[src/rtl/conv_pkg.sv]
// Shared constants, polarity definitions and FSM state type for the binary
// convolution pipeline.
package conv_pkg;

   localparam int NUM_TAPS = 9;    // taps per 3x3 window
   localparam int CNT_W    = 4;    // popcount width, 2^CNT_W > NUM_TAPS
   localparam int ADDR_W   = 12;   // SRAM word address width
   localparam int IDX_W    = 4;    // bit index within an output word
   localparam int WORD_W   = 16;   // SRAM word width, 2^IDX_W

   // A set negative_flag marks a negative product; a set result bit marks
   // a positive-majority window.
   localparam logic NEG     = 1'b1;
   localparam logic POS_BIT = 1'b1;

   typedef enum logic [1:0] {
      IDLE  = 2'd0,
      RUN   = 2'd1,
      FLUSH = 2'd2,
      DONE  = 2'd3
   } state_t;

endpackage

[src/rtl/popcount_sign.sv]
// Combinational popcount of negative flags followed by a majority compare.
// A window is positive only when strictly fewer than half of its taps are
// negative, so a tie (even tap counts) resolves to the negative bit.
module popcount_sign
   import conv_pkg::*;
#(
   parameter int P_TAPS  = 9,
   parameter int P_CNT_W = 4
) (
   input  logic [P_TAPS-1:0] i_flags,
   output logic              o_result
);

   logic [P_CNT_W-1:0] w_neg_cnt;
   logic [P_CNT_W:0]   w_twice;

   // Count negative taps, then compare twice the count against the tap total.
   always_comb begin
      w_neg_cnt = '0;
      for (int i = 0; i < P_TAPS; i++) begin
         w_neg_cnt = w_neg_cnt + P_CNT_W'(i_flags[i] == NEG);
      end
      w_twice  = {w_neg_cnt, 1'b0};
      o_result = (w_twice < (P_CNT_W + 1)'(P_TAPS)) ? POS_BIT : ~POS_BIT;
   end

endmodule

[src/rtl/conv_result_writer.sv]
// Terminal stage of the binary convolution chain: turns each window's
// negative flags into a majority sign bit, packs bits into SRAM words and
// issues one-cycle write strobes. done marks the end of a layer.
module conv_result_writer
   import conv_pkg::*;
#(
   parameter int P_TAPS   = conv_pkg::NUM_TAPS,
   parameter int P_CNT_W  = conv_pkg::CNT_W,
   parameter int P_ADDR_W = conv_pkg::ADDR_W,
   parameter int P_IDX_W  = conv_pkg::IDX_W,
   parameter int P_WORD_W = conv_pkg::WORD_W
) (
   input  logic                i_clk,
   input  logic                i_rst_n,
   input  logic                i_go,
   input  logic                i_valid_in,
   input  logic [P_TAPS-1:0]   i_negative_flags,
   input  logic [P_ADDR_W-1:0] i_write_addr_in,
   input  logic [P_IDX_W-1:0]  i_idx_in,
   input  logic                i_last_in,
   output logic                o_sram_write_enable,
   output logic [P_ADDR_W-1:0] o_sram_write_address,
   output logic [P_WORD_W-1:0] o_sram_write_data,
   output logic                o_done
);

   state_t                r_state;
   state_t                w_state_next;

   logic                  w_result;
   logic                  w_accept;

   logic                  r_s1_valid;
   logic                  r_s1_result;
   logic                  r_s1_last;
   logic [P_ADDR_W-1:0]   r_s1_addr;
   logic [P_IDX_W-1:0]    r_s1_idx;

   logic [P_WORD_W-1:0]   r_pack;
   logic [P_WORD_W-1:0]   w_merged;
   logic                  w_flush;

   logic                  r_we;
   logic [P_ADDR_W-1:0]   r_waddr;
   logic [P_WORD_W-1:0]   r_wdata;

   popcount_sign #(
      .P_TAPS  (P_TAPS),
      .P_CNT_W (P_CNT_W)
   ) u_popcount_sign (
      .i_flags  (i_negative_flags),
      .o_result (w_result)
   );

   // Beats count only while running; once the last beat is in stage 1 the
   // layer is closed and later beats are dropped.
   assign w_accept = i_go && (r_state == RUN) && i_valid_in
                     && !(r_s1_valid && r_s1_last);

   // Stage 1: register the sign bit with its address, index and last tag.
   always_ff @(posedge i_clk or negedge i_rst_n) begin
      if (!i_rst_n) begin
         r_s1_valid  <= 1'b0;
         r_s1_result <= 1'b0;
         r_s1_last   <= 1'b0;
         r_s1_addr   <= '0;
         r_s1_idx    <= '0;
      end else begin
         r_s1_valid  <= w_accept;
         r_s1_result <= w_result;
         r_s1_last   <= i_last_in;
         r_s1_addr   <= i_write_addr_in;
         r_s1_idx    <= i_idx_in;
      end
   end

   // Merge the stage-1 bit into the pack buffer and decide whether this
   // beat closes the word.
   always_comb begin
      w_merged           = r_pack;
      w_merged[r_s1_idx] = r_s1_result;
      w_flush            = r_s1_valid
                           && ((r_s1_idx == P_IDX_W'(P_WORD_W - 1)) || r_s1_last);
   end

   // Stage 2: pack bits, emit a one-cycle write on flush, clear on go low.
   always_ff @(posedge i_clk or negedge i_rst_n) begin
      if (!i_rst_n) begin
         r_pack  <= '0;
         r_we    <= 1'b0;
         r_waddr <= '0;
         r_wdata <= '0;
      end else if (!i_go) begin
         r_pack  <= '0;
         r_we    <= 1'b0;
      end else if (w_flush) begin
         r_pack  <= '0;
         r_we    <= 1'b1;
         r_waddr <= r_s1_addr;
         r_wdata <= w_merged;
      end else begin
         r_we    <= 1'b0;
         if (r_s1_valid) begin
            r_pack <= w_merged;
         end
      end
   end

   // FSM state register.
   always_ff @(posedge i_clk or negedge i_rst_n) begin
      if (!i_rst_n) begin
         r_state <= IDLE;
      end else begin
         r_state <= w_state_next;
      end
   end

   // FSM next state and done output. FLUSH lasts exactly the strobe cycle,
   // since the strobe is registered on the same edge that enters FLUSH.
   always_comb begin
      w_state_next = r_state;
      o_done       = 1'b0;
      if (!i_go) begin
         w_state_next = IDLE;
      end else begin
         case (r_state)
            IDLE:    w_state_next = RUN;
            RUN:     if (r_s1_valid && r_s1_last) w_state_next = FLUSH;
            FLUSH:   w_state_next = DONE;
            DONE:    w_state_next = DONE;
            default: w_state_next = IDLE;
         endcase
      end
      if (r_state == DONE) begin
         o_done = 1'b1;
      end
   end

   assign o_sram_write_enable  = r_we;
   assign o_sram_write_address = r_waddr;
   assign o_sram_write_data    = r_wdata;

endmodule

[config.mk]
export PLATFORM = asap7
export DESIGN_NAME = conv_result_writer
export DESIGN_NICKNAME = d
export VERILOG_FILES = /design/src/rtl/conv_pkg.sv /design/src/rtl/popcount_sign.sv /design/src/rtl/conv_result_writer.sv
export SDC_FILE = /design/constraint.sdc
export NUM_CORES = 1
export LEC_CHECK = 0
export BUFFER_PORTS_ARGS = -buffer_cell BUFx4_ASAP7_75t_R
export CORE_ASPECT_RATIO = 1.4
export CORE_MARGIN = 0.75
export CORE_UTILIZATION = 56
export CORNER = WC
export CTS_CLUSTER_DIAMETER = 25
export DETAILED_ROUTE_END_ITERATION = 7
export GPL_TIMING_DRIVEN = 0
export MAX_ROUTING_LAYER = M5
export PLACE_DENSITY = 0.8
export SLEW_MARGIN = 30
export SYNTH_ARGS = -nofsm -noshare
export SYNTH_HDL_FRONTEND = slang
export SYNTH_SLANG_ARGS = --single-unit
[constraint.sdc]
# times in ps, capacitances in fF
create_clock -name i_clk -period 490 [get_ports i_clk]
set_input_delay 24.5 -clock i_clk [delete_from_list [all_inputs] [get_ports i_clk]]
set_output_delay 24.5 -clock i_clk [all_outputs]
set_load 2 [all_outputs]
==> results of run 1 <==
==> routing by layer <==
| layer | share of wire | track usage | vias to the layer above | routed length [um] |
|---|---|---|---|---|
| M1 | - | - | 1285 | - |
| M4 | 0.079 | 0.02878 | 38 | 68 |
| M3 | 0.56 | 0.2255 | 201 | 480 |
| M2 | 0.33 | 0.2170 | 1850 | 279 |
| M6 | 0 | - | 0 | 0 |
| M7 | 0 | - | - | 0 |
| M5 | 0.034 | 0.03916 | 0 | 29 |
==> synth_stat cells (all sizes together) <==
master,instances
AO21,17
AO32,1
TIEHI,1
FA,2
AO22,1
DFFASRHQN,66
OR2,3
OAI22,15
XOR2,1
AND4,6
AND3,1
BUF,18
OA21,15
AND2,1
AOI21,17
AND5,11
AO31,1
NOR2,21
INV,40
OR4,10
AO221,3
NAND2,18
OR3,7
AOI211,2
AO211,1
==> per-stage QoR <==
step | TNS, ps | instances | util
floorplan | 0 | 344 | -
global route | 0 | 562 | 0.7855
CTS | 0 | 561 | 0.7846
finish | 0 | 562 | 0.7855
global placement | -6.846 | 481 | 0.7048
detailed placement | -34.08 | 483 | 0.7114
==> repair_timing <==
action	CTS	global route
setup buffers	0	0
hold endpoints to repair	87	1
endpoints found under the setup margin	0	0
hold buffers	62	1
==> kinds of logic (layout without fill, tap and decap cells) <==
| group | after synthesis | after routing | share of synthesized area |
|---|---|---|---|
| AND/OR/NAND/NOR | 78 | 78 | 0.1641 |
| XOR/XNOR | 1 | 1 | 0.003567 |
| AO/OA/AOI/OAI | 73 | 73 | 0.1933 |
| adder cells (fa/ha/maj) | 2 | 2 | 0.009079 |
| buffers and inverters | 58 | 198 | 0.07263 |
| flip-flops | 66 | 66 | 0.5564 |
| other | 1 | 66 | 0.0009728 |
==> flip-flops by register name, summed over array words and instances (netlist names) <==
register and flops:
r_s1_last 1, r_state 2, r_s1_addr 12, o_sram_write_address 12
r_pack 16, o_sram_write_data 16, r_s1_result 1, o_sram_write_enable 1
r_s1_valid 1, r_s1_idx 4
==> tightest hold or removal path: cells and delay by family <==
kind	cells	cell delay (ps)
buffers and inverters	4	114
==> power breakdown <==
part	switching, mW	internal [mW]
registers	0.00617	0.118
logic	0.0497	0.0524
clock network	0.0432	0.0270
==> area by class of cell <==
cell class                 instances  area [um2]  share of cell area
inverter                          40       1.750             0.02798
tap                               78       2.274             0.03637
clock inverter                     4      0.3062            0.004896
tie                               66       2.887             0.04616
sequential                        66       25.02              0.4001
clock buffer                      12       1.006             0.01609
buffer                            18       1.516             0.02425
timing repair buffer             124       11.14              0.1781
multi-input combinational        154       16.64              0.2660
==> final timing paths <==
kind	start	to	slack, ps
max in group asynchronous	i_rst_n	o_sram_write_data[13]	379
setup reg to reg	r_s1_idx[2]	o_sram_write_address[9]	36
hold / removal	i_write_addr_in[4]	r_s1_addr[4]	12
hold reg to reg	r_pack[13]	r_pack[13]	81
min in group asynchronous	i_rst_n	r_s1_addr[2]	22
setup / recovery	i_negative_flags[1]	r_s1_result	26
==> impl_metrics.json, run 1 <==
{
  "run_status": "complete, no violations",
  "layout.cells.most_common": "BUFx2_ASAP7_75t_R",
  "placeableCoreArea_um2": 79.61,
  "final_design_area_no_fill_um2": 62.53,
  "areaGrowthSynthToFinish_pct": 39.07,
  "clock_sinks": 66,
  "slew_viol_final": 0,
  "worstPathCellList": "BUFx4 -> FAx1 -> XOR2x2 -> FAx1 -> OR2x2 -> AND5x1 -> AOI211x1 -> BUFx2",
  "post_cts_resized": 0,
  "track_usage": 0.1366,
  "floorplan.initialDensity": 0.5648,
  "drt_first_iter_violations": 68,
  "ys_seq_area_frac": 0.5564,
  "dp_hpwl_um": 601.3,
  "cp_top_family": "adder cells",
  "grt_pass1_wl_um": 1455,
  "final_min_period_over_clock_period": 0.9463,
  "insertion_delay_ps": 95,
  "achievable-frequency_mhz": 2157,
  "post_synth_instance_area_um2": 44.97,
  "detail_route.wl_per_cell_um": 1.525,
  "synth-seq-cells": 66,
  "vdd_drop_max_mv": 1.594,
  "worstPathRequired_ps": 551,
  "ys_warn_count": 1,
  "timing.critical_path.to_type": "flop",
  "drcViolationCount": 0,
  "total_power_uw": 297.2,
  "worst_min_path_class": "in2reg",
  "finalWorstPathRequiredPeriod_ps": 463.7,
  "reported_max_cap_violation_count": 0,
  "worstSetupStartpointType": "input pin",
  "grt_max_degree": 25,
  "nNetsFinal": 511,
  "cts_tree": "built",
  "r2r.worst_path.cells": 6,
  "routed-via-count": 3374,
  "hold_depth": 4,
  "worst_path_most_repeated_cell": "FAx1_ASAP7_75t_R",
  "slowest_delay_ps": 139,
  "num_rows": 39,
  "cts_root_buf": "BUFx2_ASAP7_75t_R",
  "post_synth.cell_area_avg_um2": 0.1612,
  "cts-buffers-inserted": 9,
  "synth_top_cell_area_share": 0.5564,
  "hold_viol": 0,
  "power.leakage_nw": 577.8,
  "vias_per_cell": 6.004,
  "i_o_pin_count": 60,
  "layout-drive-gt1-share": 0.3719,
  "setup_violations": 0,
  "post_layout_worst_setup_margin_ps": 26.34,
  "drtAntennaViolNets": 0,
  "syn_inst": 279,
  "crit_slowest_cell": "FAx1_ASAP7_75t_R",
  "chipHeight_um": 12.10,
  "design.die.area_um2": 109.8,
  "hold_ws_ps": 12.17,
  "place.gp.congestion": 0.5968,
  "power_density_nw_per_um2": 4752,
  "final.setup_skew_ps": 9.875,
  "synthTopCellsByArea": "DFFASRHQNx1_ASAP7_75t_R 56%, OAI22x1_ASAP7_75t_R 4.9%, AOI21x1_ASAP7_75t_R 4.4%",
  "synth_top_area_cell": "DFFASRHQNx1_ASAP7_75t_R",
  "dpl_worst_slack_ps": -34.08,
  "htree_num_levels": 3,
  "post_route_wl_um": 857,
  "detail_route.first_pass.iterations": 4,
  "critical_path_class": "in2reg",
  "dpl_cell_area_um2": 56.63,
  "synthDistinctLibCells": 28,
  "critical_path_cell_count": 8,
  "mostFrequentLayoutCells": "84 x BUFx2_ASAP7_75t_R, 66 x DFFASRHQNx1_ASAP7_75t_R, 66 x TIEHIx1_ASAP7_75t_R, 59 x BUFx4_ASAP7_75t_R, 40 x INVx1_ASAP7_75t_R",
  "vias_in_the_first_global_route": 3285,
  "port_buffers": 59,
  "grt-ovfl-total": 0,
  "fillers": 375,
  "clk_pin_slew_ps": 53,
  "insertedDiodeCount": 0,
  "cp.buffers_inverters": 2,
  "floorplan.die.width_um": 9.073,
  "rsz0062_at_grt": "false",
  "worst_pin_slew_ps": 166.7,
  "slew-limit-headroom": 0.4792,
  "clk_path_buf_depth": 2,
  "worstPathMaxFanout": 7,
  "arrival_worst_endpoint_ps": 524
}
No activity file was read; power rests on OpenSTA's default activity.
==> inputs of run 2 (changes only) <==
- CORE_UTILIZATION: 56 -> 57
- PLACE_DENSITY: 0.8 -> 0.81
- SYNTH_HIERARCHICAL: not set -> 1
- SYNTH_MINIMUM_KEEP_SIZE: not set -> 0
==> run 2 against run 1 <==
Highest routed layer unchanged. Hold slack better by 1.7 ps. Via count is 4.0% lower. Core utilization is 3.5 points higher. Fmax is 3.6% lower. Global-route usage hardly changed. First-iteration DRC count is 26% higher. Wire length is 0.23% lower. Total power is 0.31% higher. Sequential share of layout area is 0.41 points lower. Non-clock buffer count is 1 higher. Sequential power hardly changed. Critical path depth is 2 higher.
==> impl_metrics.json, run 2 <==
{
  "run_status": "complete, no violations",
  "final_min_period_over_clock_period": 0.9817,
  "dpl_cell_area_um2": 56.88,
  "design.die.area_um2": 108.7,
  "syn_inst": 282,
  "routed-via-count": 3239,
  "worstSetupStartpointType": "input pin",
  "drcViolationCount": 0,
  "ys_warn_count": 33,
  "place.gp.congestion": 0.5704,
  "final.setup_skew_ps": 8.647,
  "yosys-top-cells-count": "66 x DFFASRHQNx1_ASAP7_75t_R, 50 x INVx1_ASAP7_75t_R, 21 x OA21x2_ASAP7_75t_R, 19 x NAND2x1_ASAP7_75t_R, 13 x AO21x1_ASAP7_75t_R",
  "ys_seq_area_frac": 0.5528,
  "postSynth.topFlopCell": "DFFASRHQNx1_ASAP7_75t_R",
  "cts_root_buf": "BUFx2_ASAP7_75t_R",
  "drt_first_iter_violations": 86,
  "vdd_drop_max_mv": 1.953,
  "port_buffers": 58,
  "arrival_worst_endpoint_ps": 562,
  "synth_top_area_cell": "DFFASRHQNx1_ASAP7_75t_R",
  "worst_min_path_class": "in2reg",
  "synth-seq-cells": 66,
  "cp.buffers_inverters": 4,
  "synth-async-reset-ratio": 1.000,
  "clock_sinks": 66,
  "htree_num_levels": 3,
  "cts_tree": "built",
  "clk_path_buf_depth": 2,
  "crit_slowest_cell": "FAx1_ASAP7_75t_R",
  "final_design_area_no_fill_um2": 63.18,
  "detail_route.wl_per_cell_um": 1.521,
  "achievable-frequency_mhz": 2079,
  "slew_viol_final": 0,
  "power.leakage_nw": 638.7,
  "post_route_wl_um": 855,
  "synthTopCellsByArea": "DFFASRHQNx1_ASAP7_75t_R 55%, INVx1_ASAP7_75t_R 4.8%, OA21x2_ASAP7_75t_R 4.7%",
  "setup_violations": 0,
  "power_density_nw_per_um2": 4719,
  "grt_pass1_wl_um": 1450,
  "grt_max_degree": 29,
  "slowest_delay_ps": 96,
  "regToRegSetupSlack_ps": 52,
  "num_rows": 38,
  "insertedDiodeCount": 0,
  "clk_pin_slew_ps": 48,
  "dpl_worst_slack_ps": -103.3,
  "dp_hpwl_um": 579.1,
  "worstPathCellList": "BUFx4f -> INVx3 -> FAx1 -> FAx1 -> INVx1 -> FAx1 -> INVx1 -> FAx1 -> OA211x2 -> AO221x1",
  "critical_path_class": "in2reg",
  "critical_path_cell_count": 10,
  "grt-ovfl-total": 0,
  "post_synth_instance_area_um2": 45.26,
  "r2r.worst_path.cells": 7,
  "cts-buffers-inserted": 9,
  "timing.critical_path.to_type": "flop",
  "drtAntennaViolNets": 0,
  "synthDistinctLibCells": 29,
  "layout-drive-gt1-share": 0.4300,
  "floorplan.die.width_um": 9.030,
  "insertion_delay_ps": 93,
  "i_o_pin_count": 60,
  "vias_per_cell": 5.763,
  "placeableCoreArea_um2": 77.01,
  "worstPathRequired_ps": 571,
  "fillers": 334,
  "track_usage": 0.1368,
  "cp_top_family": "adder cells",
  "rsz0062_at_grt": "true",
  "total_power_uw": 298.1,
  "post_layout_worst_setup_margin_ps": 8.958,
  "floorplan.initialDensity": 0.5876,
  "hold_ws_ps": 13.86,
  "slew-limit-headroom": 0.6813,
  "worst_path_most_repeated_cell": "FAx1_ASAP7_75t_R",
  "areaGrowthSynthToFinish_pct": 39.59,
  "hold_viol": 0,
  "mostFrequentLayoutCells": "83 x BUFx2_ASAP7_75t_R, 66 x DFFASRHQNx1_ASAP7_75t_R, 66 x TIEHIx1_ASAP7_75t_R, 55 x BUFx4_ASAP7_75t_R, 47 x INVx1_ASAP7_75t_R",
  "synthMostInstantiatedCell": "DFFASRHQNx1_ASAP7_75t_R",
  "nNetsFinal": 517,
  "reported_max_cap_violation_count": 0,
  "worst_pin_slew_ps": 102.0,
  "vias_in_the_first_global_route": 3216,
  "post_synth.cell_area_avg_um2": 0.1605,
  "layout.cells.most_common": "BUFx2_ASAP7_75t_R",
  "worstPathMaxFanout": 2,
  "synth_top_cell_area_share": 0.5528,
  "detail_route.first_pass.iterations": 3,
  "chipHeight_um": 12.04,
  "hold_depth": 4,
  "finalWorstPathRequiredPeriod_ps": 481.0
}
[run 2: kinds of logic (layout without fill, tap and decap cells)]
| group | after synthesis | in the layout | synth area share |
|---|---|---|---|
| buffers and inverters | 70 | 209 | 0.09246 |
| AND/OR/NAND/NOR | 73 | 73 | 0.1620 |
| other | 1 | 66 | 0.0009665 |
| AO/OA/AOI/OAI | 67 | 67 | 0.1691 |
| adder cells (fa/ha/maj) | 5 | 5 | 0.02255 |
| flip-flops | 66 | 66 | 0.5528 |
[run 2: area by class of cell]
cell class | count | area (um2) | area share
buffer | 19 | 1.910 | 0.03023
clock buffer | 13 | 1.152 | 0.01823
clock inverter | 2 | 0.1458 | 0.002308
inverter | 51 | 2.377 | 0.03762
multi-input combinational | 145 | 16.01 | 0.2534
sequential | 66 | 25.02 | 0.3960
tap | 76 | 2.216 | 0.03508
tie | 66 | 2.887 | 0.04570
timing repair buffer | 124 | 11.46 | 0.1814
[run 2: repair_timing]
item                       4_1_cts  5_1_grt
pin swaps                        6        5
hold buffers                    60        2
setup endpoints to repair        1        1
resized for setup                7        6
setup buffers                    2        0
hold endpoints to repair        93        5
[run 2: path summary, 6_finish.rpt]
kind | from | to
max | i_negative_flags[1] | r_s1_result
min | i_write_addr_in[1] | r_s1_addr[1]
max reg2reg | r_s1_idx[0] | o_sram_write_data[8]
min reg2reg | r_pack[14] | r_pack[14]
max in group asynchronous | i_rst_n | r_pack[8]
min in group asynchronous | i_rst_n | o_sram_write_address[8]
[run 2: worst reg2reg max path, delay by kind of cell (launching register included)]
kind	cells	stage delay [ps]
DFF	1	102
and+or+nand+nor	2	95
buffers and inverters	3	130
AOI/OAI and AO/OA	2	81
[run 2: power breakdown]
group	total, mW	switching, mW	internal (mW)
combinational	0.104	0.0464	0.0575
clock	0.0702	0.0407	0.0295
sequential	0.124	0.00792	0.115
[run 2: routing by layer]
layer | track usage | vias to the layer above | routed length (um)
M7 | - | - | 0
M2 | 0.2162 | 1760 | 281
M4 | 0.03401 | 32 | 67
M1 | - | 1260 | -
M6 | - | 0 | 0
M5 | 0.03099 | 0 | 27
M3 | 0.2288 | 187 | 479
[run 2: stage by stage]
stage | utilization | TNS (ps) | std cells
after CTS | 0.8156 | 0 | 560
after detailed placement | 0.7385 | -103.3 | 483
final | 0.8203 | 0 | 562
after floorplan | - | -33.34 | 347
after global routing | 0.8203 | -12.46 | 562
after global placement | 0.7302 | -86.47 | 481
==> inputs of run 3 (changes only) <==
- ABC_AREA: not set -> 1
- CORE_UTILIZATION: 57 -> 58
- REMOVE_ABC_BUFFERS: not set -> 1
==> run 3 against run 2 <==
The run now ends with setup timing unresolved. Worst setup slack worse by 26 ps. Sequential share of layout area fell by 5.2 points. Hold slack lost 7.4 ps. Fmax is 5.1% lower. Final area increased by 15%. Critical endpoint unchanged. Sequential cell count is the same. Cell count rose by 17%. Global-route usage rose by 1.1 points. Synthesized area grew 17%.
==> impl_metrics.json, run 3 <==
{
  "run_status": "finished with violations",
  "violated_checks": "setup timing",
  "slew_viol_final": 0,
  "r2r.worst_path.cells": 9,
  "finalWorstPathRequiredPeriod_ps": 507.0,
  "critical_path_class": "in2reg",
  "worstSetupStartpointType": "input pin",
  "ys_seq_area_frac": 0.4716,
  "setup_tns_ps": -16.98,
  "worstSetupEndpoint": "r_s1_result",
  "crit_slowest_cell": "FAx1_ASAP7_75t_R",
  "final_min_period_over_clock_period": 1.035,
  "hold_viol": 0,
  "worstPathRequired_ps": 548,
  "synth_top_cell_area_share": 0.4716,
  "cts_root_buf": "BUFx4_ASAP7_75t_R",
  "drtAntennaViolNets": 0,
  "synthTopCellsByArea": "DFFASRHQNx1_ASAP7_75t_R 47%, OAI21x1_ASAP7_75t_R 13%, NAND2x1_ASAP7_75t_R 8.4%",
  "routed-via-count": 3753,
  "grt_pass1_wl_um": 1721,
  "setup_violations": 1,
  "vdd_drop_max_mv": 1.490,
  "post_route_wl_um": 1041,
  "cts_tree": "built",
  "detail_route.wl_per_cell_um": 1.582,
  "track_usage": 0.1473,
  "synthDistinctLibCells": 22,
  "timing.critical_path.to_type": "flop",
  "layout-drive-gt1-share": 0.3438,
  "cts-buffers-inserted": 9,
  "postLayoutCoreUtil": 0.8160,
  "layout.cells.most_common": "INVx1_ASAP7_75t_R",
  "ys_warn_count": 33,
  "arrival_worst_endpoint_ps": 565,
  "reported_max_cap_violation_count": 0,
  "cp.buffers_inverters": 6,
  "achievable-frequency_mhz": 1972,
  "vias_in_the_first_global_route": 3779,
  "i_o_pin_count": 60,
  "num_rows": 41,
  "slew-limit-headroom": 0.5705,
  "port_buffers": 59,
  "vias_per_cell": 5.704,
  "place.gp.congestion": 0.5609,
  "dp_hpwl_um": 686.9,
  "grt_max_degree": 33,
  "synth-async-reset-ratio": 1.000,
  "floorplan.initialDensity": 0.5957,
  "clk_path_buf_depth": 2,
  "worst_path_most_repeated_cell": "FAx1_ASAP7_75t_R",
  "worstPathMaxFanout": 2,
  "placeableCoreArea_um2": 89.07,
  "slowest_delay_ps": 126,
  "worstPathCellList": "BUFx12f -> INVx4 -> FAx1 -> FAx1 -> INVx1 -> FAx1 -> INVx1 -> FAx1 -> BUFx3 -> NOR2x2 -> INVx2 -> NOR2x1 -> AOI21x1",
  "final.setup_skew_ps": 5.421,
  "power_density_nw_per_um2": 4123,
  "areaGrowthSynthToFinish_pct": 36.99,
  "clk_pin_slew_ps": 30,
  "synth-seq-cells": 66,
  "postSynth.topFlopCell": "DFFASRHQNx1_ASAP7_75t_R",
  "design.die.area_um2": 122.8,
  "regToRegStartpoint": "r_s1_idx[1]",
  "critical_path_cell_count": 13,
  "synth_top_area_cell": "DFFASRHQNx1_ASAP7_75t_R",
  "post_synth_instance_area_um2": 53.06,
  "hold_ws_ps": 6.417,
  "detail_route.first_pass.iterations": 4,
  "insertedDiodeCount": 0,
  "floorplan.die.width_um": 9.583,
  "drt_first_iter_violations": 56,
  "worst_min_path_class": "in2reg",
  "syn_inst": 364,
  "yosys-top-cells-count": "75 x INVx1_ASAP7_75t_R, 66 x DFFASRHQNx1_ASAP7_75t_R, 60 x OAI21x1_ASAP7_75t_R, 51 x NAND2x1_ASAP7_75t_R, 19 x NAND2x2_ASAP7_75t_R",
  "insertion_delay_ps": 92,
  "cp_top_family": "adder cells",
  "chipHeight_um": 12.82,
  "grt-ovfl-total": 0,
  "regToRegSetupSlack_ps": 15,
  "post_synth.cell_area_avg_um2": 0.1458,
  "startpoint": "i_negative_flags[1]",
  "worst_pin_slew_ps": 137.5,
  "synthMostInstantiatedCell": "INVx1_ASAP7_75t_R",
  "rsz0062_at_grt": "true",
  "post_layout_worst_setup_margin_ps": -16.98,
  "htree_num_levels": 3,
  "power.leakage_nw": 782.2,
  "drcViolationCount": 0,
  "worst_reg2reg_endpoint": "o_sram_write_data[12]",
  "nNetsFinal": 606,
  "clock_sinks": 66,
  "mostFrequentLayoutCells": "71 x INVx1_ASAP7_75t_R, 68 x BUFx2_ASAP7_75t_R, 66 x DFFASRHQNx1_ASAP7_75t_R, 66 x TIEHIx1_ASAP7_75t_R, 65 x BUFx4_ASAP7_75t_R"
}
-- run 3: changes by cell type after synthesis, sizes merged, moves of 11 or more --
cell   previous run  this run
OAI21             0        60
NAND2            19        70
INV              51        78
OA21             21         1
AND3              2        17
NAND3             0        14
AND2             15         3
OAI22            11         0
-- run 3: how the worst min path moves through the flow --
stage                                   end               start  slack, ps  cells past startpoint
floorplan           o_sram_write_address[0]             i_rst_n         -4                      0
global placement               r_s1_addr[0]  i_write_addr_in[0]         43                      1
detailed placement             r_s1_addr[2]             i_rst_n         38                      1
CTS                              r_s1_valid          i_valid_in          2                      3
global route                     r_s1_valid          i_valid_in        0.5                      3
finish                           r_s1_valid          i_valid_in          6                      3
-- run 3: repair_timing --
item,4_1_cts,5_1_grt
pin swaps,2,6
setup buffers,5,5
setup endpoints to repair,7,7
endpoints found under the hold margin,85,0
gates resized for setup,0,15
hold buffers,57,0
-- run 3: area by class of cell --
| cell class | count | area, um2 |
|---|---|---|
| flip-flops and latches | 66 | 25.02 |
| multi-input cells | 202 | 22.56 |
| fillers | 401 | 16.39 |
| repair buffers | 148 | 14.23 |
| inverters | 78 | 3.601 |
| tie cells | 66 | 2.887 |
| well taps | 82 | 2.391 |
| clock buffers | 16 | 1.997 |
-- run 3: cell families after synthesis --
group	Yosys count	share of synthesized area
AO/OA/AOI/OAI	82	0.1712
adder cells (fa/ha/maj)	5	0.01924
buffers and inverters	95	0.1025
flip-flops	66	0.4716
other	1	0.0008244
AND/OR/NAND/NOR	115	0.2347
-- run 3: metal layers --
metal / vias to the layer above / track usage / routed length (um)
M6: 0 / - / 0
M1: 1453 / - / -
M5: 0 / 0.03960 / 37
M3: 208 / 0.2626 / 623
M2: 2046 / 0.2075 / 295
M7: - / - / 0
M4: 46 / 0.03492 / 85
-- run 3: metrics by stage --
| stage | power [mW] | std cells | setup WS (ps) | cell area (um2) |
|---|---|---|---|---|
| 2_1_floorplan | 0.1567 | 412 | -81.08 | 53.93 |
| 3_3_place_gp | 0.1819 | 553 | -313.7 | 62.34 |
| 3_5_place_dp | 0.1913 | 575 | -148.4 | 65.32 |
| 4_1_cts | 0.2973 | 653 | -25.79 | 71.85 |
| 5_1_grt | 0.3094 | 658 | -38.51 | 72.68 |
| 6_report | 0.2997 | 658 | -16.98 | 72.68 |
-- run 3: power by group --
group	total [mW]	internal, mW	leakage [nW]	switching (mW)
combinational	0.0967	0.0420	610	0.0540
clock	0.100	0.0581	35.1	0.0421
sequential	0.103	0.0979	137	0.00469
total	0.300	0.198	782	0.101
-- run 3: worst min-delay path: cells and delay by family --
family        cells  cell delay [ps]
buf+inv           2               61
simple gates      1               36
